[config.mk]
export PLATFORM = asap7
export DESIGN_NAME = search_ctrl_flat
export DESIGN_NICKNAME = d
export VERILOG_FILES = /design/src/rtl/search_ctrl_pkg.sv /design/src/rtl/search_ctrl_if.sv /design/src/rtl/search_ctrl_watchdog.sv /design/src/rtl/search_ctrl.sv /design/src/flat_wrapper.sv
export SDC_FILE = /design/constraint.sdc
export NUM_CORES = 1
export LEC_CHECK = 0
export BUFFER_PORTS_ARGS = -buffer_cell BUFx4_ASAP7_75t_R
export CORE_ASPECT_RATIO = 1.4
export CORE_UTILIZATION = 25
export CORNER = TC
export DETAILED_ROUTE_END_ITERATION = 7
export PLACE_DENSITY = 0.47
export SLEW_MARGIN = 20
export SYNTH_ARGS = -nofsm -noshare
export SYNTH_HDL_FRONTEND = slang
export SYNTH_SLANG_ARGS = --single-unit
[constraint.sdc]
# times in ps, capacitances in fF
create_clock -name clk -period 810 [get_ports clk]
set_clock_uncertainty 5 [all_clocks]
set_input_delay 40.5 -clock clk [delete_from_list [all_inputs] [get_ports clk]]
set_output_delay 40.5 -clock clk [all_outputs]
set_load 2 [all_outputs]
[src/rtl/search_ctrl_pkg.sv]
// Shared definitions for the bin search controller: default sizes, state
// encoding and result codes.
package search_ctrl_pkg;

  localparam int DEF_NUM_VARS  = 8;
  localparam int DEF_WIDTH_LVL = 16;
  localparam int DEF_WIDTH_CNT = 16;
  localparam int DEF_TIMEOUT   = 1024;

  // 4-bit state encoding, kept as named constants so checkers and the
  // debug port can refer to the same values as the FSM.
  localparam logic [3:0] ST_IDLE     = 4'd0;
  localparam logic [3:0] ST_BCP      = 4'd1;
  localparam logic [3:0] ST_WAIT_BCP = 4'd2;
  localparam logic [3:0] ST_DECIDE   = 4'd3;
  localparam logic [3:0] ST_WAIT_DCD = 4'd4;
  localparam logic [3:0] ST_ANALYZE  = 4'd5;
  localparam logic [3:0] ST_WAIT_AN  = 4'd6;
  localparam logic [3:0] ST_BKT      = 4'd7;
  localparam logic [3:0] ST_DONE     = 4'd8;

  typedef enum logic [3:0] {
    S_IDLE     = ST_IDLE,
    S_BCP      = ST_BCP,
    S_WAIT_BCP = ST_WAIT_BCP,
    S_DECIDE   = ST_DECIDE,
    S_WAIT_DCD = ST_WAIT_DCD,
    S_ANALYZE  = ST_ANALYZE,
    S_WAIT_AN  = ST_WAIT_AN,
    S_BKT      = ST_BKT,
    S_DONE     = ST_DONE
  } state_t;

  // Result codes; bit positions of the one-hot result vector
  // {timeout, bkt_out, unsat, sat}.
  localparam logic [1:0] RES_SAT     = 2'd0;
  localparam logic [1:0] RES_UNSAT   = 2'd1;
  localparam logic [1:0] RES_BKT_OUT = 2'd2;
  localparam logic [1:0] RES_TIMEOUT = 2'd3;

  function automatic logic [3:0] result_onehot(input logic [1:0] code);
    result_onehot = 4'b0001 << code;
  endfunction

endpackage

[src/rtl/search_ctrl_if.sv]
// Bus between the search controller and its bin manager / engines.
//
// Handshake semantics: every *_start / *_pulse / apply_bkt_o output is a
// registered request exactly one cycle wide. The addressed unit answers with a
// one-cycle *_done_i; data qualified by a done (conflict_i, index_decided_i,
// bkt_lvl_i) is only sampled in the cycle the done is high, and a done is only
// honoured while the controller waits for it. done_o stays high with a valid
// one-hot result until the next accepted start_i.
interface search_ctrl_if import search_ctrl_pkg::*; #(
  parameter int NUM_VARS  = DEF_NUM_VARS,
  parameter int WIDTH_LVL = DEF_WIDTH_LVL,
  parameter int WIDTH_CNT = DEF_WIDTH_CNT
);
  logic                 start_i;
  logic [WIDTH_LVL-1:0] base_lvl_i;
  logic                 decision_pulse_o;
  logic                 decision_done_i;
  logic [NUM_VARS-1:0]  index_decided_i;
  logic [WIDTH_LVL-1:0] cur_lvl_i;
  logic                 bcp_start_o;
  logic                 bcp_done_i;
  logic                 conflict_i;
  logic                 analyze_start_o;
  logic                 analyze_done_i;
  logic [WIDTH_LVL-1:0] bkt_lvl_i;
  logic                 apply_bkt_o;
  logic [WIDTH_LVL-1:0] bkt_lvl_o;
  logic                 busy_o;
  logic                 done_o;
  logic                 sat_o;
  logic                 unsat_o;
  logic                 bkt_out_o;
  logic                 timeout_o;
  logic [WIDTH_CNT-1:0] n_decisions_o;
  logic [WIDTH_CNT-1:0] n_conflicts_o;
  logic [3:0]           dbg_state_o;

  // Controller side
  modport master (
    input  start_i, base_lvl_i, decision_done_i, index_decided_i, cur_lvl_i,
           bcp_done_i, conflict_i, analyze_done_i, bkt_lvl_i,
    output decision_pulse_o, bcp_start_o, analyze_start_o, apply_bkt_o,
           bkt_lvl_o, busy_o, done_o, sat_o, unsat_o, bkt_out_o, timeout_o,
           n_decisions_o, n_conflicts_o, dbg_state_o
  );

  // Bin manager / engine side
  modport slave (
    output start_i, base_lvl_i, decision_done_i, index_decided_i, cur_lvl_i,
           bcp_done_i, conflict_i, analyze_done_i, bkt_lvl_i,
    input  decision_pulse_o, bcp_start_o, analyze_start_o, apply_bkt_o,
           bkt_lvl_o, busy_o, done_o, sat_o, unsat_o, bkt_out_o, timeout_o,
           n_decisions_o, n_conflicts_o, dbg_state_o
  );
endinterface

[src/rtl/search_ctrl_watchdog.sv]
// Cycle counter guarding the WAIT_* states; expired_o is high in the cycle the
// count reaches TIMEOUT-1.
module ctrl_watchdog import search_ctrl_pkg::*; #(
  parameter int WIDTH_CNT = DEF_WIDTH_CNT,
  parameter int TIMEOUT   = DEF_TIMEOUT
) (
  input  logic clk,
  input  logic rst,
  input  logic clear_i,
  input  logic en_i,
  output logic expired_o
);
  localparam logic [WIDTH_CNT-1:0] LIMIT = WIDTH_CNT'(TIMEOUT - 1);

  logic [WIDTH_CNT-1:0] cnt_q, cnt_d;

  // Next count: clear wins, otherwise count up and park at the limit.
  always_comb begin
    cnt_d = cnt_q;
    if (clear_i) begin
      cnt_d = '0;
    end else if (en_i && (cnt_q != LIMIT)) begin
      cnt_d = cnt_q + WIDTH_CNT'(1);
    end
  end

  // Counter register with synchronous active-low reset.
  always_ff @(posedge clk) begin
    if (!rst) cnt_q <= '0;
    else      cnt_q <= cnt_d;
  end

  assign expired_o = (cnt_q == LIMIT);
endmodule

[src/rtl/search_ctrl.sv]
// Per-bin CDCL sequencer: BCP -> decide -> BCP ..., and on conflict
// analyse -> backtrack -> BCP, until SAT, UNSAT, out-of-bin backtrack or timeout.
module search_ctrl import search_ctrl_pkg::*; #(
  parameter int NUM_VARS  = DEF_NUM_VARS,
  parameter int WIDTH_LVL = DEF_WIDTH_LVL,
  parameter int WIDTH_CNT = DEF_WIDTH_CNT,
  parameter int TIMEOUT   = DEF_TIMEOUT
) (
  input logic          clk,
  input logic          rst,
  search_ctrl_if.master bus
);
  localparam logic [WIDTH_CNT-1:0] CNT_MAX = {WIDTH_CNT{1'b1}};

  state_t               state_q, state_d;
  logic                 dec_pulse_q, dec_pulse_d;
  logic                 bcp_start_q, bcp_start_d;
  logic                 an_start_q, an_start_d;
  logic                 apply_q, apply_d;
  logic                 busy_q, busy_d;
  logic                 done_q, done_d;
  logic [3:0]           res_q, res_d;
  logic [WIDTH_LVL-1:0] bkt_lvl_q, bkt_lvl_d;
  logic [WIDTH_CNT-1:0] n_dec_q, n_dec_d;
  logic [WIDTH_CNT-1:0] n_conf_q, n_conf_d;

  logic in_wait, wd_clear, wd_expired;

  // The watchdog only runs inside a WAIT_* state and restarts on any move.
  assign in_wait  = (state_q == S_WAIT_BCP) || (state_q == S_WAIT_DCD) ||
                    (state_q == S_WAIT_AN);
  assign wd_clear = !in_wait || (state_d != state_q);

  ctrl_watchdog #(
    .WIDTH_CNT (WIDTH_CNT),
    .TIMEOUT   (TIMEOUT)
  ) u_watchdog (
    .clk       (clk),
    .rst       (rst),
    .clear_i   (wd_clear),
    .en_i      (in_wait),
    .expired_o (wd_expired)
  );

  // Next state, datapath updates and next values of the registered outputs.
  always_comb begin
    state_d   = state_q;
    res_d     = res_q;
    bkt_lvl_d = bkt_lvl_q;
    n_dec_d   = n_dec_q;
    n_conf_d  = n_conf_q;
    case (state_q)
      S_IDLE, S_DONE: begin
        if (bus.start_i) begin
          state_d  = S_BCP;
          res_d    = '0;
          n_dec_d  = '0;
          n_conf_d = '0;
        end
      end
      S_BCP: state_d = S_WAIT_BCP;
      S_WAIT_BCP: begin
        // A done in the last watchdog cycle still takes the normal path.
        if (bus.bcp_done_i) begin
          if (!bus.conflict_i) begin
            state_d = S_DECIDE;
          end else if (bus.cur_lvl_i <= bus.base_lvl_i) begin
            state_d = S_DONE;
            res_d   = result_onehot(RES_UNSAT);
          end else begin
            state_d  = S_ANALYZE;
            n_conf_d = (n_conf_q == CNT_MAX) ? n_conf_q : n_conf_q + WIDTH_CNT'(1);
          end
        end else if (wd_expired) begin
          state_d = S_DONE;
          res_d   = result_onehot(RES_TIMEOUT);
        end
      end
      S_DECIDE: begin
        // The decision is counted as the pulse leaves, so it stays counted
        // even when the unit reports no free variable.
        state_d = S_WAIT_DCD;
        n_dec_d = (n_dec_q == CNT_MAX) ? n_dec_q : n_dec_q + WIDTH_CNT'(1);
      end
      S_WAIT_DCD: begin
        if (bus.decision_done_i) begin
          if (bus.index_decided_i == NUM_VARS'(0)) begin
            state_d = S_DONE;
            res_d   = result_onehot(RES_SAT);
          end else begin
            state_d = S_BCP;
          end
        end else if (wd_expired) begin
          state_d = S_DONE;
          res_d   = result_onehot(RES_TIMEOUT);
        end
      end
      S_ANALYZE: state_d = S_WAIT_AN;
      S_WAIT_AN: begin
        if (bus.analyze_done_i) begin
          bkt_lvl_d = bus.bkt_lvl_i;
          if (bus.bkt_lvl_i < bus.base_lvl_i) begin
            state_d = S_DONE;
            res_d   = result_onehot(RES_BKT_OUT);
          end else begin
            state_d = S_BKT;
          end
        end else if (wd_expired) begin
          state_d = S_DONE;
          res_d   = result_onehot(RES_TIMEOUT);
        end
      end
      S_BKT:   state_d = S_BCP;
      default: state_d = S_IDLE;
    endcase

    // BCP, analysis and backtrack requests coincide with their state; the
    // decision request is issued on leaving DECIDE (two cycles after bcp_done).
    bcp_start_d = (state_d == S_BCP);
    an_start_d  = (state_d == S_ANALYZE);
    apply_d     = (state_d == S_BKT);
    dec_pulse_d = (state_q == S_DECIDE);
    done_d      = (state_d == S_DONE);
    busy_d      = (state_d != S_IDLE) && (state_d != S_DONE);
  end

  // State and output registers; reset aborts any run without a pulse.
  always_ff @(posedge clk) begin
    if (!rst) begin
      state_q     <= S_IDLE;
      dec_pulse_q <= 1'b0;
      bcp_start_q <= 1'b0;
      an_start_q  <= 1'b0;
      apply_q     <= 1'b0;
      busy_q      <= 1'b0;
      done_q      <= 1'b0;
      res_q       <= '0;
      bkt_lvl_q   <= '0;
      n_dec_q     <= '0;
      n_conf_q    <= '0;
    end else begin
      state_q     <= state_d;
      dec_pulse_q <= dec_pulse_d;
      bcp_start_q <= bcp_start_d;
      an_start_q  <= an_start_d;
      apply_q     <= apply_d;
      busy_q      <= busy_d;
      done_q      <= done_d;
      res_q       <= res_d;
      bkt_lvl_q   <= bkt_lvl_d;
      n_dec_q     <= n_dec_d;
      n_conf_q    <= n_conf_d;
    end
  end

  assign bus.decision_pulse_o = dec_pulse_q;
  assign bus.bcp_start_o      = bcp_start_q;
  assign bus.analyze_start_o  = an_start_q;
  assign bus.apply_bkt_o      = apply_q;
  assign bus.bkt_lvl_o        = bkt_lvl_q;
  assign bus.busy_o           = busy_q;
  assign bus.done_o           = done_q;
  assign bus.sat_o            = res_q[RES_SAT];
  assign bus.unsat_o          = res_q[RES_UNSAT];
  assign bus.bkt_out_o        = res_q[RES_BKT_OUT];
  assign bus.timeout_o        = res_q[RES_TIMEOUT];
  assign bus.n_decisions_o    = n_dec_q;
  assign bus.n_conflicts_o    = n_conf_q;
  assign bus.dbg_state_o      = state_q;
endmodule

[src/flat_wrapper.sv]
// flat-port wrapper written by rule: the top's interface ports become plain ports
module search_ctrl_flat import search_ctrl_pkg::*;
#(
  parameter int NUM_VARS  = DEF_NUM_VARS,
  parameter int WIDTH_LVL = DEF_WIDTH_LVL,
  parameter int WIDTH_CNT = DEF_WIDTH_CNT,
  parameter int TIMEOUT   = DEF_TIMEOUT
)
  (clk, rst, bus_start_i, bus_base_lvl_i, bus_decision_done_i, bus_index_decided_i, bus_cur_lvl_i, bus_bcp_done_i, bus_conflict_i, bus_analyze_done_i, bus_bkt_lvl_i, bus_decision_pulse_o, bus_bcp_start_o, bus_analyze_start_o, bus_apply_bkt_o, bus_bkt_lvl_o, bus_busy_o, bus_done_o, bus_sat_o, bus_unsat_o, bus_bkt_out_o, bus_timeout_o, bus_n_decisions_o, bus_n_conflicts_o, bus_dbg_state_o);
  search_ctrl_if #(.NUM_VARS(NUM_VARS), .WIDTH_LVL(WIDTH_LVL), .WIDTH_CNT(WIDTH_CNT)) bus_i ();
  input logic clk;
  input logic rst;
  input wire logic [$bits(bus_i.start_i)-1:0] bus_start_i;
  input wire logic [$bits(bus_i.base_lvl_i)-1:0] bus_base_lvl_i;
  input wire logic [$bits(bus_i.decision_done_i)-1:0] bus_decision_done_i;
  input wire logic [$bits(bus_i.index_decided_i)-1:0] bus_index_decided_i;
  input wire logic [$bits(bus_i.cur_lvl_i)-1:0] bus_cur_lvl_i;
  input wire logic [$bits(bus_i.bcp_done_i)-1:0] bus_bcp_done_i;
  input wire logic [$bits(bus_i.conflict_i)-1:0] bus_conflict_i;
  input wire logic [$bits(bus_i.analyze_done_i)-1:0] bus_analyze_done_i;
  input wire logic [$bits(bus_i.bkt_lvl_i)-1:0] bus_bkt_lvl_i;
  output wire logic [$bits(bus_i.decision_pulse_o)-1:0] bus_decision_pulse_o;
  output wire logic [$bits(bus_i.bcp_start_o)-1:0] bus_bcp_start_o;
  output wire logic [$bits(bus_i.analyze_start_o)-1:0] bus_analyze_start_o;
  output wire logic [$bits(bus_i.apply_bkt_o)-1:0] bus_apply_bkt_o;
  output wire logic [$bits(bus_i.bkt_lvl_o)-1:0] bus_bkt_lvl_o;
  output wire logic [$bits(bus_i.busy_o)-1:0] bus_busy_o;
  output wire logic [$bits(bus_i.done_o)-1:0] bus_done_o;
  output wire logic [$bits(bus_i.sat_o)-1:0] bus_sat_o;
  output wire logic [$bits(bus_i.unsat_o)-1:0] bus_unsat_o;
  output wire logic [$bits(bus_i.bkt_out_o)-1:0] bus_bkt_out_o;
  output wire logic [$bits(bus_i.timeout_o)-1:0] bus_timeout_o;
  output wire logic [$bits(bus_i.n_decisions_o)-1:0] bus_n_decisions_o;
  output wire logic [$bits(bus_i.n_conflicts_o)-1:0] bus_n_conflicts_o;
  output wire logic [$bits(bus_i.dbg_state_o)-1:0] bus_dbg_state_o;
  assign bus_i.start_i = bus_start_i;
  assign bus_i.base_lvl_i = bus_base_lvl_i;
  assign bus_i.decision_done_i = bus_decision_done_i;
  assign bus_i.index_decided_i = bus_index_decided_i;
  assign bus_i.cur_lvl_i = bus_cur_lvl_i;
  assign bus_i.bcp_done_i = bus_bcp_done_i;
  assign bus_i.conflict_i = bus_conflict_i;
  assign bus_i.analyze_done_i = bus_analyze_done_i;
  assign bus_i.bkt_lvl_i = bus_bkt_lvl_i;
  assign bus_decision_pulse_o = bus_i.decision_pulse_o;
  assign bus_bcp_start_o = bus_i.bcp_start_o;
  assign bus_analyze_start_o = bus_i.analyze_start_o;
  assign bus_apply_bkt_o = bus_i.apply_bkt_o;
  assign bus_bkt_lvl_o = bus_i.bkt_lvl_o;
  assign bus_busy_o = bus_i.busy_o;
  assign bus_done_o = bus_i.done_o;
  assign bus_sat_o = bus_i.sat_o;
  assign bus_unsat_o = bus_i.unsat_o;
  assign bus_bkt_out_o = bus_i.bkt_out_o;
  assign bus_timeout_o = bus_i.timeout_o;
  assign bus_n_decisions_o = bus_i.n_decisions_o;
  assign bus_n_conflicts_o = bus_i.n_conflicts_o;
  assign bus_dbg_state_o = bus_i.dbg_state_o;
  search_ctrl #(.NUM_VARS(NUM_VARS), .WIDTH_LVL(WIDTH_LVL), .WIDTH_CNT(WIDTH_CNT), .TIMEOUT(TIMEOUT)) u_core (.clk(clk), .rst(rst), .bus(bus_i));
endmodule
==> reports/qor.txt, run 1 <==
Status: completed
Final Hold Vio Count: 0
Critical path peak fanout: 19
Drt via density: 6.74
RSZ-0062 raised after global routing: false
Initial Util: 25.2%
Post-synthesis cell type count: 44
Number of global-route vias before repair: 5,264
Combinational Power Share: 20.7%
Synthesized area: 68.1 sq um
Max VDD drop: 0.957 mV
Seq pwr share: 48.5%
Worst rel slew slack: 53.5%
Pwr dens: 2800 nW/um^2
Leak pwr: 0.0826 uW
Asr flop ratio synth: 0%
CP required: 857 ps
Total congestion overflow: 0
Max Cap Viol: 0
Core Area: 270 sq um
Worst-path clk slew: 26 ps
DRC: 0
Syn_nets: 609
Postcts setup bufs: 0
CP Data Arrival Time: 538 ps
Die Span X: 15.9 um
# nets final: 718
Later-pin clock latency in the skew report: 65 ps
Number of synthesized register bits: 77
Total Routed Length: 1710 um
CTS tree: built
Net load switching power: 66.4 uW
P&R area growth vs syn: 24.1%
# diodes: 0
Final Critical Period: 491 ps
Num CTS Buffers: 9
CTS max path bufs: 2
Dpl cell area: 82.8 sq um
Post-DR wirelength/cell: 2.12 um
GPL Wtd Cong: 0.528
Hpwl dp: 1370 um
Routed wl M4: 132 um
Clock Power Share: 30.8%
DRT M2 WL: 639 um
Final period utilization: 60.6%
First-pass GRT wire length: 2670 um
Worst Setup End Kind: register
Top FF cell, synth: DFFHQNx1
Syn avg cell area: 0.125 sq um
P_int: 170 uW
Rows: 72
Number of antenna-violating nets in the routed design: 0
Fin. max-slew vios: 0
I/O Buffers: 124
Total track usage: 6.08%
CP Launch Type: register
Post-Syn Instances: 546
Final Power: 236 uW
Die height: 21.5 um
Largest net degree at the start of global routing: 63
Die Footprint: 343 sq um
Hold Crit Class: in2reg
Proportion of layout cells with a drive suffix above 1: 45.9%
Register area share after synthesis: 33.0%
Final Util: 31.3%
IO Pins: 125
Clock net sink count: 77
Fmax: 2040 MHz
Setup violations, final: 0
H-tree depth: 3
Worst Tran Pin Value: 149 ps
Warnings from Yosys: 1
Vias after detailed routing: 5,415
Post_cts resized: 0
DR top layer: M5
WL M3: 868 um
WS Path Type: reg2reg
Design area: 84.5 sq um
First-pass iteration count of the detailed router: 5
Clock root cell: BUFx4
# hold bufs at CTS: 0
Net Sw Frac: 28.1%
Fin Setup TNS: 0 ps
DRT iter0 DRCs: 177
==> cell usage after synthesis, types with 4 or more instances <==
| cell type | instances | area (sq um) |
|---|---|---|
| AND4x2 | 8 | 0.933 |
| OR2x2 | 29 | 2.54 |
| AND2x2 | 25 | 2.19 |
| OA211x2 | 34 | 3.97 |
| AND3x1 | 20 | 1.75 |
| BUFx3 | 4 | 0.350 |
| INVx1 | 94 | 4.11 |
| OA21x2 | 17 | 1.74 |
| MAJx2 | 5 | 0.656 |
| AOI21x1 | 6 | 0.700 |
| NOR2x1 | 5 | 0.437 |
| XOR2x2 | 9 | 1.44 |
| OAI21x1 | 15 | 1.75 |
| OR5x1 | 8 | 0.933 |
| DFFHQNx1 | 77 | 22.5 |
| BUFx2 | 20 | 1.46 |
| OR4x1 | 9 | 0.919 |
| AO32x1 | 21 | 2.45 |
| AND5x1 | 10 | 1.17 |
| AO221x1 | 4 | 0.583 |
| XNOR2x2 | 19 | 3.05 |
| AO22x1 | 8 | 1.05 |
| AND4x1 | 17 | 1.74 |
| NAND3x1 | 5 | 0.802 |
| NAND2x1 | 14 | 1.22 |
| AO21x1 | 14 | 1.22 |
| OR3x1 | 22 | 1.92 |
==> power groups by stage <==
stage,clock (uW),combinational (uW),sequential (uW)
4_1_cts,75.1,49.2,115
2_1_floorplan,0,35.9,118
3_5_place_dp,0,49.1,120
5_1_grt,78.2,51.4,115
6_report,72.9,48.9,115
3_3_place_gp,0,48.9,120
==> state kept, by name (all words and copies together), names as in the netlist <==
name and cells:
u_core.bus.busy_o 1, u_core.bus.bkt_lvl_o 16, u_core.bus.bcp_start_o 1, u_core.bus.n_decisions_o 16, u_core.res_q 4, u_core.u_watchdog.cnt_q 16
u_core.bus.n_conflicts_o 16, u_core.bus.dbg_state_o 4, u_core.bus.apply_bkt_o 1, u_core.bus.analyze_start_o 1, u_core.bus.decision_pulse_o 1
==> metrics by stage <==
step | std cells | setup slack (ps) | hold WS, ps
after CTS | 804 | 319 | 21.9
final | 804 | 319 | 24.7
after global routing | 804 | 291 | 23.2
after floorplan | 546 | 429 | 50.8
after global placement | 788 | 328 | 59.0
after detailed placement | 788 | 318 | 58.7
==> critical path, cell delays in order (launching register included) <==
cell and delay, ps:
DFFHQNx1 113, OR5x1 95, INVx1 89, AO21x1 47
OAI21x1 57, AND5x1 55
==> cells in the final DEF, fill, tap and decap left out, types with 2 or more instances in the layout <==
master    instances
AO21x1           14
NOR3x1            2
OA211x2          34
AND5x2            3
XOR2x2            9
OA21x2           17
INVx1            94
OR3x1            22
NAND2x1          14
AOI21x1           6
AO32x1           21
OAI21x1          15
AO221x1           4
MAJx2             5
OA22x2            3
AND3x1           20
OA31x2            2
OR5x1             8
NOR2x1            5
AND4x1           17
AND5x1           10
NAND3x1           5
OR2x2            29
XNOR2x1           2
XNOR2x2          19
OR4x1             9
DFFHQNx1         77
AND4x2            8
AOI221x1          2
BUFx4           133
AND2x2           25
INVx3             4
AO22x1            8
==> worst paths after layout <==
| path | startpoint | endpoint | slack (ps) | depth (start not counted) |
|---|---|---|---|---|
| worst min register to register | u_core.res_q[3]$_SDFFE_PN0P_ | u_core.res_q[3]$_SDFFE_PN0P_ | 57 | 1 |
| worst max register to register | u_core.bus.dbg_state_o[2]$_SDFF_PN0_ | u_core.u_watchdog.cnt_q[15]$_SDFFE_PP0P_ | 319 | 5 |
| worst max-delay path | u_core.bus.dbg_state_o[2]$_SDFF_PN0_ | u_core.u_watchdog.cnt_q[15]$_SDFFE_PP0P_ | 319 | 5 |
| worst min-delay path | bus_decision_done_i | u_core.res_q[3]$_SDFFE_PN0P_ | 25 | 4 |
==> routing by layer <==
layer | global-route usage (%) | up-vias
M2 | 12.6 | 2908
M3 | 12.8 | 275
M1 | - | 2165
M6 | 0 | 0
M4 | 2.14 | 67
M5 | 1.97 | 0
M7 | 0 | -
==> kinds of logic after synthesis <==
logic type / synth area share, %
simple gates: 26.8
compound gates: 22.8
buf+inv: 9.34
flops: 33.0
xor+xnor: 7.11
fa+ha+maj: 0.964
==> layout make-up <==
type	instances	area [sq um]
clock buffer	12	1.31
clock inverter	4	0.365
fill	1307	185
inverter	96	4.26
multi-input combinational	347	39.2
sequential	77	22.5
tap	144	4.20
timing repair buffer	124	12.7
Note: power is estimated with default switching activity, not from simulation.
==> run 2, diff against run 1 <==
--- a/config.mk
+++ b/config.mk
@@ -10,7 +10,7 @@
 export CORE_UTILIZATION = 25
 export CORNER = TC
 export DETAILED_ROUTE_END_ITERATION = 7
-export PLACE_DENSITY = 0.47
+export PLACE_DENSITY = 0.48
 export SLEW_MARGIN = 20
 export SYNTH_ARGS = -nofsm -noshare
 export SYNTH_HDL_FRONTEND = slang
==> constraint.sdc (replaced) <==
# times in ps, capacitances in fF
create_clock -name clk -period 445 [get_ports clk]
set_clock_uncertainty 5 [all_clocks]
set_input_delay 22.25 -clock clk [delete_from_list [all_inputs] [get_ports clk]]
set_output_delay 22.25 -clock clk [all_outputs]
set_load 2 [all_outputs]
==> reports/qor.txt, run 2 (synthesis gave the netlist of run 1 again) <==
Initial Util: 25.2% (unchanged)
Inst Count DP: 794 (+0.76%)
Die height: 21.5 um (unchanged)
Dpl cell area: 83.3 sq um (+0.63%)
Commonest non-fill, non-tap cell in the layout: BUFx4
Final Critical Period: 409 ps (-81.9 ps)
Fin. max-slew vios: 0 (unchanged)
First-pass iteration count of the detailed router: 4 (-1)
Worst rel slew slack: 55.5% (+2.0 points)
CP Launch Type: register
Design area: 85.2 sq um (+0.79%)
CTS max path bufs: 2 (unchanged)
Fin Setup TNS: 0 ps (unchanged)
R2R Setup Slk: 36 ps (-283 ps)
Worst-path clk slew: 24 ps (about the same)
Die Span X: 15.9 um (unchanged)
Hold Crit Class: in2reg
Number of antenna-violating nets in the routed design: 0 (unchanged)
IO Pins: 125 (unchanged)
Later-pin clock latency in the skew report: 65 ps (about the same)
Clock root cell: BUFx4
Worst R2R Start: u_core.bus.n_conflicts_o[0]$_SDFFE_PN0P_
Status: completed
Drt via density: 6.68 (-0.87%)
Clock net sink count: 77 (unchanged)
# diodes: 0 (unchanged)
Final period utilization: 91.9% (+31 points)
RSZ-0062 raised after global routing: false
Most frequent cells in the layout: BUFx4 (133), INVx1 (94), DFFHQNx1 (77), OA211x2 (34), OR2x2 (29)
Critical Path, Cell by Cell: OR3x1, OR5x1, OR3x1, OR3x1, OA22x2, OAI21x1, AO32x1, AO32x1
Non-filler cells, final: 810 (+0.75%)
Core Area: 270 sq um (unchanged)
First-pass GRT wire length: 2660 um (-0.30%)
Total Routed Length: 1710 um (+0.12%)
Die Footprint: 343 sq um (unchanged)
Hold Path Origin: bus_decision_done_i
DRC: 0 (unchanged)
Total track usage: 6.11% (+0.028 points)
Hpwl dp: 1360 um (-0.93%)
CP Data Arrival Time: 457 ps (-81 ps)
Postcts setup bufs: 0 (unchanged)
RR Endpoint: u_core.bus.n_conflicts_o[3]$_SDFFE_PN0P_
Rows: 72 (unchanged)
Setup violations, final: 0 (unchanged)
Post_cts resized: 0 (unchanged)
Hold Path Depth: 4 (unchanged)
WS Path Type: reg2reg
I/O Buffers: 124 (unchanged)
Pwr dens: 5190 nW/um^2 (+85%)
Post-DR wirelength/cell: 2.11 um (-0.62%)
Num CTS Buffers: 9 (unchanged)
CP required: 493 ps (-364 ps)
Proportion of layout cells with a drive suffix above 1: 46.4% (+0.49 points)
Fmax: 2450 MHz (+20%)
Max VDD drop: 1.42 mV (+48%)
Final Hold Vio Count: 0 (unchanged)
Number of global-route vias before repair: 5,379 (+2.2%)
GPL Wtd Cong: 0.546 (+3.3%)
# nets final: 724 (+0.84%)
CP startpoint: u_core.bus.n_conflicts_o[0]$_SDFFE_PN0P_
Largest net degree at the start of global routing: 63 (unchanged)
P&R area growth vs syn: 25.1%
DRT iter0 DRCs: 120 (-32%)
CTS tree: built
Leak pwr: 0.0838 uW (+1.6%)
Worst hold margin: 5.36 ps (-19.3 ps)
H-tree depth: 3 (unchanged)
Worst Setup End Kind: register
CP most frequent cell: OR3x1
Hold EP: u_core.res_q[3]$_SDFFE_PN0P_
# hold bufs at CTS: 0 (unchanged)
Critical path peak fanout: 17 (-2)
Slowest cell on the critical path: DFFHQNx1
Largest stage delay, worst path: 68 ps (-45 ps)
Worst Tran Pin Value: 142 ps (-6.25 ps)
Max Cap Viol: 0 (unchanged)
Vias after detailed routing: 5,408 (-0.13%)
Worst Reg-to-Reg Cells: 8 (+3)
Total congestion overflow: 0 (unchanged)
-- run 2: changes by cell type in the layout (fill, tap and decap cells not counted) --
cell,delta
INVx5,-1
BUFx4f,-1
BUFx3,+6
BUFx2,+1
INVx6,-1
BUFx10,+2
-- run 2: routing by layer --
metal,global-route usage [%],wire length (um)
M7,0,0
M6,0,0
M5,2.42,81
M4,2.54,144
M3,12.8,872
M2,12.0,610
-- run 2: worst max-delay path by stage --
stage,slack (ps),cells past startpoint,end
after CTS,40,8,u_core.bus.n_conflicts_o[8]$_SDFFE_PN0P_
final,36,8,u_core.bus.n_conflicts_o[3]$_SDFFE_PN0P_
after floorplan,64,9,u_core.bus.n_conflicts_o[2]$_SDFFE_PN0P_
after detailed placement,38,9,u_core.u_watchdog.cnt_q[1]$_SDFFE_PP0P_
after global routing,26,8,u_core.bus.n_conflicts_o[3]$_SDFFE_PN0P_
after global placement,42,8,u_core.bus.n_conflicts_o[9]$_SDFFE_PN0P_
-- run 2: cell type report --
cell class                 count  area, sq um
clock buffer                  14         1.68
tap                          144         4.20
multi-input combinational    347         39.2
timing repair buffer         130         13.2
inverter                      96         4.26
sequential                    77         22.5
fill                        1281          185
clock inverter                 2        0.146
-- run 2: worst max-delay path, delay by kind of cell (launching register included) --
kind            cells  cell delay [ps]
flops               1               68
simple gates        4              183
compound gates      4              136
-- run 2: report_power, final --
part / leakage [uW] / total [uW] / switching [uW] / internal (uW)
Sequential: 0.0169 / 207 / 1.34 / 206
Combinational: 0.0647 / 92.1 / 44.5 / 47.6
Clock: 0.00229 / 142 / 71.7 / 70.6
Total: 0.0838 / 442 / 117 / 324
-- run 2: stage by stage --
step           worst slack (ps)  util [%]  power [uW]
2_1_floorplan              64.1         -         281
3_3_place_gp               41.8      30.9         308
3_5_place_dp               38.4      30.9         308
4_1_cts                    40.2      31.6         446
5_1_grt                    25.9      31.6         457
6_report                   36.2      31.6         442
==> run 3, diff against run 2 <==
--- a/config.mk
+++ b/config.mk
@@ -9,9 +9,12 @@
 export CORE_ASPECT_RATIO = 1.4
 export CORE_UTILIZATION = 25
 export CORNER = TC
+export CTS_BUF_LIST = BUFx8_ASAP7_75t_R
 export DETAILED_ROUTE_END_ITERATION = 7
 export PLACE_DENSITY = 0.48
 export SLEW_MARGIN = 20
 export SYNTH_ARGS = -nofsm -noshare
 export SYNTH_HDL_FRONTEND = slang
+export SYNTH_HIERARCHICAL = 1
+export SYNTH_MINIMUM_KEEP_SIZE = 0
 export SYNTH_SLANG_ARGS = --single-unit
==> reports/qor.txt, run 3 <==
Most numerous cell in the Yosys netlist: INVx1
CTS tree: built
Post-DR wirelength/cell: 2.05 um (-3.0%)
Slowest cell on the critical path: DFFHQNx1
First-pass iteration count of the detailed router: 4 (unchanged)
M2 Usage GRT: 10.6% (-1.3 points)
Max VDD drop: 1.47 mV (+3.8%)
R2R Setup Slk: 32 ps (-4 ps)
Global routing usage on M4: 3.12% (+0.58 points)
CP required: 482 ps (-12 ps)
RR Endpoint: u_core/bus.n_conflicts_o[9]$_SDFFE_PN0P_
Asr flop ratio synth: 0% (unchanged)
RSZ-0062 raised after global routing: false
Number of synthesized register bits: 77 (unchanged)
Final Hold Vio Count: 0 (unchanged)
DRC: 0 (unchanged)
Syn_nets: 639 (+4.9%)
Fin Setup TNS: 0 ps (unchanged)
Area leader, netlist: DFFHQNx1
Register area share after synthesis: 32.4% (-0.60 points)
Critical Path, Cell by Cell: OR3x2, OR5x1, OR5x1, OR3x1, AND4x2, AO21x1, BUFx3, NAND2x1, AO32x1
Most frequent cells in the layout: BUFx4 (124), INVx1 (97), DFFHQNx1 (77), AO21x1 (35), OA211x2 (32)
Worst Reg-to-Reg Cells: 9 (+1)
CP Data Arrival Time: 450 ps (-7 ps)
# hold bufs at CTS: 0 (unchanged)
Die Span X: 16.1 um (+0.80%)
CTS max path bufs: 2 (unchanged)
Worst Setup End Kind: register
Worst R2R Start: u_core/bus.n_conflicts_o[2]$_SDFFE_PN0P_
CP Launch Type: register
Post-synthesis cell type count: 45 (+2.3%)
Later-pin clock latency in the skew report: 55 ps (-10 ps)
Largest stage delay, worst path: 65 ps (-3 ps)
Worst rel slew slack: 64.0% (+8.5 points)
Top FF cell, synth: DFFHQNx1
Pwr dens: 5300 nW/um^2 (+2.2%)
Setup violations, final: 0 (unchanged)
Critical path peak fanout: 13 (-4)
Critical Path End: u_core/bus.n_conflicts_o[9]$_SDFFE_PN0P_
H-tree depth: 3 (unchanged)
Vias after detailed routing: 5,521 (+2.1%)
Rows: 72 (unchanged)
CP startpoint: u_core/bus.n_conflicts_o[2]$_SDFFE_PN0P_
Dpl cell area: 84.0 sq um (+0.82%)
Leak pwr: 0.0847 uW (+1.0%)
Design area: 86.2 sq um (+1.2%)
First-pass GRT wire length: 2700 um (+1.7%)
GPL Wtd Cong: 0.550 (+0.79%)
Max Cap Viol: 0 (unchanged)
Synthesized area: 69.3 sq um (+1.8%)
Worst Tran Pin Value: 115 ps (-27.2 ps)
P&R area growth vs syn: 24.4%
Die height: 21.7 um (+0.83%)
Fin. max-slew vios: 0 (unchanged)
Hold Crit Class: in2reg
WS Path Type: reg2reg
GR Layer Usage M3: 13.2% (+0.37 points)
Most frequent cells after synthesis: INVx1 (97), DFFHQNx1 (77), AO21x1 (35)
Postcts setup bufs: 0 (unchanged)
# diodes: 0 (unchanged)
Number of antenna-violating nets in the routed design: 0 (unchanged)
Drt via density: 6.60 (-1.1%)
Initial Util: 25.4% (+0.17 points)
Largest net degree at the start of global routing: 63 (unchanged)
Warnings from Yosys: 34 (+33)
Syn avg cell area: 0.120 sq um (-3.5%)
IO Pins: 125 (unchanged)
Share of the synthesized area in the top cell type: 32.4% (-0.60 points)
CP delay by family, top: simple AND/OR/NAND/NOR gates
Total congestion overflow: 0 (unchanged)
Post-Syn Instances: 576 (+5.5%)
Critical path buffers and inverters: 1 (+1)
Post_cts resized: 0 (unchanged)
I/O Buffers: 124 (unchanged)
Worst-path clk slew: 18 ps (-7 ps)
Clock net sink count: 77 (unchanged)
# nets final: 750 (+3.6%)
Fmax: 2420 MHz (-1.1%)
Proportion of layout cells with a drive suffix above 1: 41.0% (-5.4 points)
Top post-synthesis cells by area: DFFHQNx1 (32%), INVx1 (6.1%), OA211x2 (5.4%)
Num CTS Buffers: 9 (unchanged)
Final Util: 31.6% (about the same)
Die Footprint: 349 sq um (+1.6%)
Final Critical Period: 413 ps (+4.47 ps)
Final period utilization: 92.9% (+1.0 points)
Number of global-route vias before repair: 5,414 (+0.65%)
Commonest non-fill, non-tap cell in the layout: BUFx4
Status: completed
Total Routed Length: 1710 um (+0.12%)
CP most frequent cell: OR5x1
DRT iter0 DRCs: 83 (-31%)
Clock root cell: BUFx8
GRT busiest layer: M3
Core Area: 273 sq um (+1.2%)
Hpwl dp: 1370 um (+0.98%)
WP depth: 9 (+1)
Total track usage: 5.97% (-0.14 points)
run 3: changes by cell type after synthesis, sizes merged, moves of 9 or more:
| cell | change |
|---|---|
| AND3 | +10 |
| AND4 | -15 |
| AND5 | -9 |
| AO21 | +21 |
| NAND2 | +15 |
| NOR2 | +14 |
run 3: stage by stage:
| stage | power (uW) | setup WS (ps) | hold WS (ps) | std cells |
|---|---|---|---|---|
| after floorplan | 276 | 59.6 | 30.2 | 576 |
| after global placement | 302 | 36.7 | 50.8 | 820 |
| after detailed placement | 303 | 30.3 | 51.2 | 820 |
| after CTS | 460 | 32.7 | 7.90 | 836 |
| after global routing | 471 | 23.0 | 9.01 | 836 |
| final | 457 | 31.7 | 9.68 | 836 |
run 3: kinds of logic after synthesis:
| family | synth area share, % |
|---|---|
| and+or+nand+nor | 27.5 |
| AOI/OAI and AO/OA | 25.7 |
| DFF | 32.4 |
| adders and majority gates | 0.379 |
| buffers and inverters | 9.59 |
| xor gates and xnor gates | 4.40 |
run 3: worst min-delay path: stages:
cell,delay [ps]
BUFx4,24
AND4x1,18
AND2x2,19
run 3: worst min-delay path by stage:
stage / from / end / cells past startpoint
after floorplan: rst / u_core/bus.done_o$_SDFF_PN0_ / 2
after global placement: u_core/bus.n_conflicts_o[15]$_SDFFE_PN0P_ / u_core/bus.n_conflicts_o[15]$_SDFFE_PN0P_ / 1
after detailed placement: u_core/bus.n_conflicts_o[15]$_SDFFE_PN0P_ / u_core/bus.n_conflicts_o[15]$_SDFFE_PN0P_ / 1
after CTS: bus_conflict_i / u_core/bus.analyze_start_o$_SDFF_PN0_ / 3
after global routing: bus_conflict_i / u_core/bus.analyze_start_o$_SDFF_PN0_ / 3
final: bus_conflict_i / u_core/bus.analyze_start_o$_SDFF_PN0_ / 3
run 3: layout make-up:
class                   count  area (sq um)
fillers                  1313           187
inverters                  97          4.24
well taps                 144          4.20
repair buffers            127          12.9
clock buffers              10          1.75
clock inverters             6         0.452
flip-flops and latches     77          22.5
multi-input cells         375          40.2
run 3: power breakdown:
| part | internal [uW] | switching [uW] |
|---|---|---|
| logic | 43.6 | 41.4 |
| clock network | 81.4 | 80.3 |
| registers | 208 | 2.24 |
run 3: per-layer routing:
metal / wire length, um / vias up
M1: - / 2241
M2: 592 / 2932
M3: 902 / 283
M4: 166 / 65
M5: 50 / 0
M6: 0 / 0
M7: 0 / -
